<file path="src/rtl/beta_fetch.sv">
// beta_fetch: Beta instruction fetch unit -- PC register, RST/FETCH/HOLD sequencer, next-PC select.
// Define BETA_FETCH_IRQ_EN to build in the level-sensitive interrupt pend/take logic.
module beta_fetch (
  input  logic        clk,
  input  logic        reset,
  output logic        imem_req,
  output logic [31:0] imem_addr,
  input  logic        imem_ack,
  input  logic [31:0] imem_rdata,
  output logic [31:0] instr,
  output logic [5:0]  op,
  output logic        instr_valid,
  output logic        irq_req,
  input  logic        advance,
  input  logic [2:0]  pcsel,
  input  logic [31:0] jt,
  input  logic        irq,
  output logic [31:0] pc,
  output logic [31:0] pc_plus4
);

  typedef enum logic [1:0] {ST_RST, ST_FETCH, ST_HOLD} state_t;

  localparam logic [31:0] RESET_PC = 32'h8000_0000;
  localparam logic [31:0] ILLOP_PC = 32'h8000_0004;
  localparam logic [31:0] XADR_PC  = 32'h8000_0008;

  state_t      state_q;
  logic [31:0] pc_q;
  logic [31:0] instr_q;
  logic        req_q;
  logic        valid_q;

  logic [31:0] pc_inc;
  logic [31:0] br_off;
  logic [31:0] br_pc;
  logic [31:0] jmp_pc;
  logic [31:0] sel_pc;
  logic [31:0] pc_d;
  logic        take_irq;

  // Bit 31 is the supervisor flag; arithmetic only ever wraps within [30:0].
  assign pc_inc = {pc_q[31], pc_q[30:0] + 31'd4};
  assign br_off = {{14{instr_q[15]}}, instr_q[15:0], 2'b00};
  assign br_pc  = {pc_q[31], pc_inc[30:0] + br_off[30:0]};
  assign jmp_pc = {pc_q[31] & jt[31], jt[30:2], 2'b00};

  always_comb begin
    sel_pc = ILLOP_PC;
    case (pcsel)
      3'd0:    sel_pc = pc_inc;
      3'd1:    sel_pc = br_pc;
      3'd2:    sel_pc = jmp_pc;
      3'd4:    sel_pc = XADR_PC;
      default: sel_pc = ILLOP_PC;
    endcase
  end

  assign pc_d = take_irq ? XADR_PC : sel_pc;

`ifdef BETA_FETCH_IRQ_EN
  logic irq_pend_q;
  logic irq_pend_d;

  // A fresh irq in the take cycle wins over the clear so a level request is never dropped.
  assign irq_req    = irq_pend_q & ~pc_q[31] & (state_q == ST_HOLD);
  assign take_irq   = irq_req & advance;
  assign irq_pend_d = irq | (irq_pend_q & ~take_irq);

  always_ff @(posedge clk) begin
    if (reset) begin
      irq_pend_q <= 1'b0;
    end else begin
      irq_pend_q <= irq_pend_d;
    end
  end
`else
  logic unused_irq;

  assign unused_irq = irq;
  assign irq_req    = 1'b0;
  assign take_irq   = 1'b0;
`endif

  always_ff @(posedge clk) begin
    if (reset) begin
      state_q <= ST_RST;
      pc_q    <= RESET_PC;
      instr_q <= '0;
      req_q   <= 1'b0;
      valid_q <= 1'b0;
    end else begin
      case (state_q)
        ST_RST: begin
          state_q <= ST_FETCH;
          req_q   <= 1'b1;
        end
        ST_FETCH: begin
          if (imem_ack) begin
            instr_q <= imem_rdata;
            state_q <= ST_HOLD;
            req_q   <= 1'b0;
            valid_q <= 1'b1;
          end
        end
        ST_HOLD: begin
          if (advance) begin
            pc_q    <= pc_d;
            state_q <= ST_FETCH;
            req_q   <= 1'b1;
            valid_q <= 1'b0;
          end
        end
        default: begin
          state_q <= ST_RST;
          req_q   <= 1'b0;
          valid_q <= 1'b0;
        end
      endcase
    end
  end

  assign imem_req    = req_q;
  assign imem_addr   = pc_q;
  assign instr       = instr_q;
  assign op          = instr_q[31:26];
  assign instr_valid = valid_q;
  assign pc          = pc_q;
  assign pc_plus4    = pc_inc;

endmodule

</file>
<file path="config.mk">
export PLATFORM = asap7
export DESIGN_NAME = beta_fetch
export DESIGN_NICKNAME = d
export VERILOG_FILES = /design/src/rtl/beta_fetch.sv
export SDC_FILE = /design/constraint.sdc
export NUM_CORES = 1
export LEC_CHECK = 0
export ABC_AREA = 1
export BUFFER_PORTS_ARGS = -buffer_cell BUFx2_ASAP7_75t_R
export CORE_AREA = 2.5 2.5 20 20.2
export CORNER = BC
export CTS_CLUSTER_DIAMETER = 8
export CTS_CLUSTER_SIZE = 20
export DETAILED_ROUTE_END_ITERATION = 10
export DIE_AREA = 0 0 22.5 22.7
export GPL_TIMING_DRIVEN = 0
export PLACE_DENSITY = 0.62
export SYNTH_ARGS = -nofsm -noshare
export SYNTH_HDL_FRONTEND = slang
export SYNTH_SLANG_ARGS = --single-unit
export TNS_END_PERCENT = 100
</file>
<file path="constraint.sdc">
# times in ps, capacitances in fF
create_clock -name clk -period 320 [get_ports clk]
set_input_delay 0 -clock clk [delete_from_list [all_inputs] [get_ports clk]]
set_output_delay 0 -clock clk [all_outputs]
set_load 1 [all_outputs]
</file>
## Yosys cells after proc, flatten, opt, wreduce, memory -nomap -nowiden

Cells that the tools add are included.

| operators by class | value |
|---|---|
| add/sub/neg operators | 2 |
| bitwise operators | 4 |
| reductions and logical operators | 7 |
| eq/ne operators | 7 |
| muxes and demuxes | 10 |

Operator list:

| cell | count |
|---|---|
| 32-bit one-hot mux with 4 select lines | 1 |
| 31-bit by 3-bit adder with 31-bit output (second input constant) | 1 |
| 31-bit adder | 1 |
| 1-bit one-hot mux with 3 select lines | 2 |
| 2-bit one-hot mux with 3 select lines | 1 |
| 2-bit AND reduction | 3 |
| 1-bit 2-to-1 mux | 4 |
| 2-bit 2-to-1 mux | 2 |
| 2-bit != test (second input constant) | 2 |
| 4-bit AND reduction | 1 |
| 3-bit by 1-bit equality test with 1-bit output (second input constant) | 1 |
| 3-bit by 2-bit equality test with 1-bit output (second input constant) | 1 |
| 3-bit equality test (second input constant) | 1 |
| 3-bit logical NOT | 1 |
| 1-bit inverter | 3 |
| 3-bit AND reduction | 1 |
| 2-bit by 1-bit equality test with 1-bit output (second input constant) | 1 |
| 2-bit equality test (second input constant) | 1 |
| 2-bit logical NOT | 1 |
| 1-bit AND | 1 |

| storage, ports and cells | value |
|---|---|
| word-level logic and storage cells | 36 |
| input bits | 72 |
| output and inout bits | 137 |
| flip-flop bits (word level) | 68 |

## Longest topological paths before layout

| depth | value |
|---|---|
| word-level depth | 3 |
| gate-level depth with buffers | 19 |

## Worst setup path before layout

No wires, ideal clock.

| path | value |
|---|---|
| path kind | flip-flop to flip-flop |
| start | register pc_q[2], in the netlist imem_addr[2] |
| end | register pc_q[27], in the netlist imem_addr[27] |
| arrival | 322.2 ps |
| setup slack | -17.2 ps |
| library setup time | 15.0 ps |
| required time | 305.0 ps |
| period minus slack after synthesis | 337.2 ps |
| cell stages (with the launch flop) | 19 |
| path through | DFFHQNx1 > NOR2x2 > NAND2x2 > NOR2x2 > NAND2x2 > NOR2x2 > NAND2x2 > INVx1 > OAI21x1 > NAND2x1 > NOR2x1 > NAND2x1 > NOR2x1 > NOR2x1 > NAND2x1 > INVx1 > AOI21x1 > OAI21x1 > AOI21x1 |

| between the ends | value |
|---|---|
| longest elaborated chain between the ends | 3 |

RTL lines:

| what | RTL line | text |
|---|---|---|
| start, declared | 29 | `logic [31:0] pc_q;` |
| start signal, assigned | 108 | `pc_q <= pc_d;` |
| 31-bit by 3-bit adder with 31-bit output (*) | 43 | `assign pc_inc = {pc_q[31], pc_q[30:0] + 31'd4};` |
| 31-bit adder | 45 | `assign br_pc = {pc_q[31], pc_inc[30:0] + br_off[30:0]};` |
| 32-bit one-hot mux with 4 select lines (*) | 50 | `case (pcsel)` |

Mark *: on every way between the ends. The rest lies on a longest branch, timed or not.
A chain may end at the register's enable or synchronous reset.

## Final worst setup path

| path | value |
|---|---|
| start | register pc_q[3], in the netlist imem_addr[3] |
| end | register pc_q[26], in the netlist imem_addr[26] |

Same word-level chain as after synthesis.

==> results.md <==
- Reg2reg setup slack: -5 ps
- Layout area overhead: 42.04%
- Avg Cell Area, Syn: 0.1085 sq um
- Die X: between 20 and 25 um
- VDD IR-drop max: ~0.0031 V
- Die Ht: roughly 23 um
- Hold EP: imem_addr[30]
- Fin. Hold Viols: 0
- Slew @ Worst Pin: roughly 55 ps
- Largest net degree at the start of global routing: 15
- Critical path type: reg2reg
- Clock Sink Count: 65
- Worst Setup End Kind: flop
- GPL Wtd Cong: around 0.58
- Fin crit share: 101.7%
- I/O pins: ~210
- CTS tree: built
- Number of global-route vias before repair: 9723
- Vias: slightly above 10000
- CTS HTree Levels: 3
- TNS Setup: -20.25 ps
- Post-layout util: roughly half
- Die Area: 510.8 sq um
- Number of max-cap violations: 0
- Clk pwr share: about 28%
- Seq/Total Area, Yosys: a little under a fifth
- Final non-filler cell total: 1582
- Post-DP HPWL: ~2800 um
- Highest routed layer: M5
- Vias per cell: between 6 and 7
- Clock Latency Late Sink: about 50 ps
- Critical Path AT: ~370 ps
- DRT Pass-1 Iters: 4
- Yosys cell types: 30
- Hold Crit Class: in2reg
- Switch share: 36.01%
- Core area: 301.4 sq um
- Final nets: approximately 1500
- Sw power: between 300 and 400 uW
- Status: finished with violations
- Critical Path Source Type: flop
- Worst-case clock buffer depth: 2
- Relative slew margins: about 83%
- Antenna Nets Post-Route: 0
- Row count: 64
- Total CTS buffers: 9
- Sequential share of power: 34.1%
- WL/cell: about 2.2 um
- Post-Syn Area: approximately 100 sq um
- CTS root buf: BUFx4
- Tot GR Track Use: 8.273%
- CP Max Fanout: 6
- F_max: 3074 MHz
- FILL cells: 1637
- Unrepaired setup endpoints after global routing: true
- Internal Pwr Total: 651.5 uW
- Hold Slack: ~1.6 ps
- Fraction of layout cells with a size suffix above 1: a little over half
- Synth Instances: between 900 and 1000
- Req. time, crit path: about 360 ps
- Leakage: ~100 nW
- Logic pwr share: 38.1%
- First-pass GRT wire length: between 5000 and 6000 um
- Clock Skew: around 4 ps
- Reg2reg path depth: 15
- Starting Density: 34.77%
- Pre-CTS setup slack: -41.77 ps
- WL final: ~3600 um
- N_diodes: 0
- Number of synthesized register bits: 65
- Wire length on M2: between 1000 and 1500 um
- M4 Wirelength: just under 500 um
- Setup violators final: 7
- M3 WL: roughly 1700 um
- FF-to-FF End: imem_addr[26]
- Failing checks: setup timing
- Starting DRT DRC Count: about 130
- Hold_sp: reset
- P per Cell Area: 6841 nW/um^2
- Reg2reg start: imem_addr[3]
- Grt ovf: 0
- Pins Over Slew Limit: 0
- CTS clk-pin slew, worst paths: approximately 23 ps
- Placed insts: roughly 1300
- WHS Path Cells: 5
- Yosys warnings: 1
- Port Buf Inserts: about 200
- Setup WS post-layout: -5.340 ps
- Fin crit period: 325.3 ps
- DRC Markers: 0
## power groups by stage
stage          Combinational (mW)  Clock (mW)  Sequential, mW
6_report                    0.388       0.283           0.348
5_1_grt                     0.405       0.294           0.349
4_1_cts                     0.381       0.285           0.347
3_5_place_dp                0.312           0           0.360
3_3_place_gp                0.311           0           0.360
2_1_floorplan               0.227           0           0.358
## cell type report
cell class | count | area [sq um] | area share, %
clock buffer | 10 | 1.356 | 0.9109
sequential | 65 | 19.04 | 12.79
inverter | 164 | 7.261 | 4.878
timing repair buffer | 466 | 35.14 | 23.60
multi-input combinational | 659 | 74.97 | 50.36
buffer | 77 | 5.774 | 3.879
tie | 7 | 0.3062 | 0.2057
clock inverter | 6 | 1.283 | 0.8619
tap | 128 | 3.732 | 2.507
## worst max-delay path, stage by stage (launching register included)
cell and delay (ps):
DFFHQNx2 48, NOR2x2 15, BUFx6f 17, NAND3x2 18, NOR2x2 25, BUFx3 21
AOI21x1 17, NOR3x1 14, NOR2x1 15, NOR2x1 21, NAND2x2 19, NOR3x1 18
OAI21x1 17, AND3x1 22, OAI21x1 10, AOI21x1 10
## cell families (layout without fill, tap and decap cells)
kind of cell / count (synthesis) / count (layout) / share of synthesized area, %
AOI/OAI and AO/OA: 318 / 318 / 34.78
and+or+nand+nor: 308 / 308 / 29.73
xor gates and xnor gates: 29 / 29 / 4.452
DFF: 65 / 65 / 18.09
other: 1 / 7 / 0.04174
buffers and inverters: 241 / 723 / 12.34
adders and majority gates: 4 / 4 / 0.5704
## cells in the mapped netlist
cell | n | area (sq um)
DFFHQNx1 | 65 | 18.95
NOR3x1 | 13 | 2.085
AOI21x1 | 80 | 9.331
NAND2x1 | 104 | 9.098
OR2x2 | 1 | 0.08748
AO21x1 | 31 | 2.712
XOR2x1 | 1 | 0.1750
OR4x1 | 1 | 0.1021
AND3x1 | 11 | 0.9623
BUFx3 | 2 | 0.1750
BUFx2 | 74 | 5.395
NOR2x2 | 15 | 2.187
FAx1 | 1 | 0.2041
NAND2x2 | 12 | 1.750
NAND3x1 | 23 | 3.689
OA211x2 | 6 | 0.6998
AO221x1 | 15 | 2.187
BUFx6f | 1 | 0.1458
OA21x2 | 99 | 10.10
OAI21x1 | 72 | 8.398
AND2x2 | 22 | 1.925
AO22x1 | 1 | 0.1312
AO31x2 | 1 | 0.2333
AOI221x1 | 13 | 2.654
XOR2x2 | 28 | 4.491
INVx2 | 3 | 0.1750
INVx1 | 161 | 7.042
NOR2x1 | 106 | 9.273
TIELOx1 | 1 | 0.04374
MAJx2 | 3 | 0.3937
## worst max-delay path by stage
stage	cells past startpoint	end	start
floorplan	17	imem_addr[27]	imem_addr[2]
global placement	17	imem_addr[28]	imem_addr[2]
detailed placement	17	imem_addr[28]	imem_addr[3]
CTS	17	imem_addr[30]	imem_addr[3]
global route	16	imem_addr[27]	imem_addr[3]
finish	15	imem_addr[26]	imem_addr[3]
## per-layer routing
layer | track usage [%] | up-vias
M1 | - | 4044
M2 | 16.30 | 5423
M3 | 17.29 | 567
M4 | 5.002 | 113
M5 | 1.433 | 0
M6 | 0 | 0
M7 | 0 | -
## flip-flops by register name, summed over array words and instances, names as in the netlist
signal and flops:
instr 32, imem_addr 30, imem_req 1, instr_valid 1
state_q 1
## metrics by stage
step | power [mW] | cell area (sq um)
2_1_floorplan | 0.5853 | 105.6
3_3_place_gp | 0.6708 | 123.7
3_5_place_dp | 0.6721 | 123.7
4_1_cts | 1.014 | 146.4
5_1_grt | 1.048 | 148.9
6_report | 1.018 | 148.9
## cell usage in the layout, fill, tap and decap left out, types with 12 or more instances in the layout
cell type and instances:
AND2x2 22, AO21x1 31, AO221x1 15, AOI21x1 80
AOI221x1 13, BUFx2 492, BUFx3 41, DFFHQNx1 59
INVx1 158, NAND2x1 88, NAND2x2 28, NAND3x1 20
NOR2x1 95, NOR2x2 26, NOR3x1 12, OA21x2 99
OAI21x1 72, XOR2x2 28
## timing repair
item	CTS	global route
hold buffers	220	0
setup endpoints to repair	16	15
setup buffers	28	20
gates resized for setup	20	10
pin swaps	23	29
hold endpoints to repair	65	0
(Power assumes the default switching activity.)
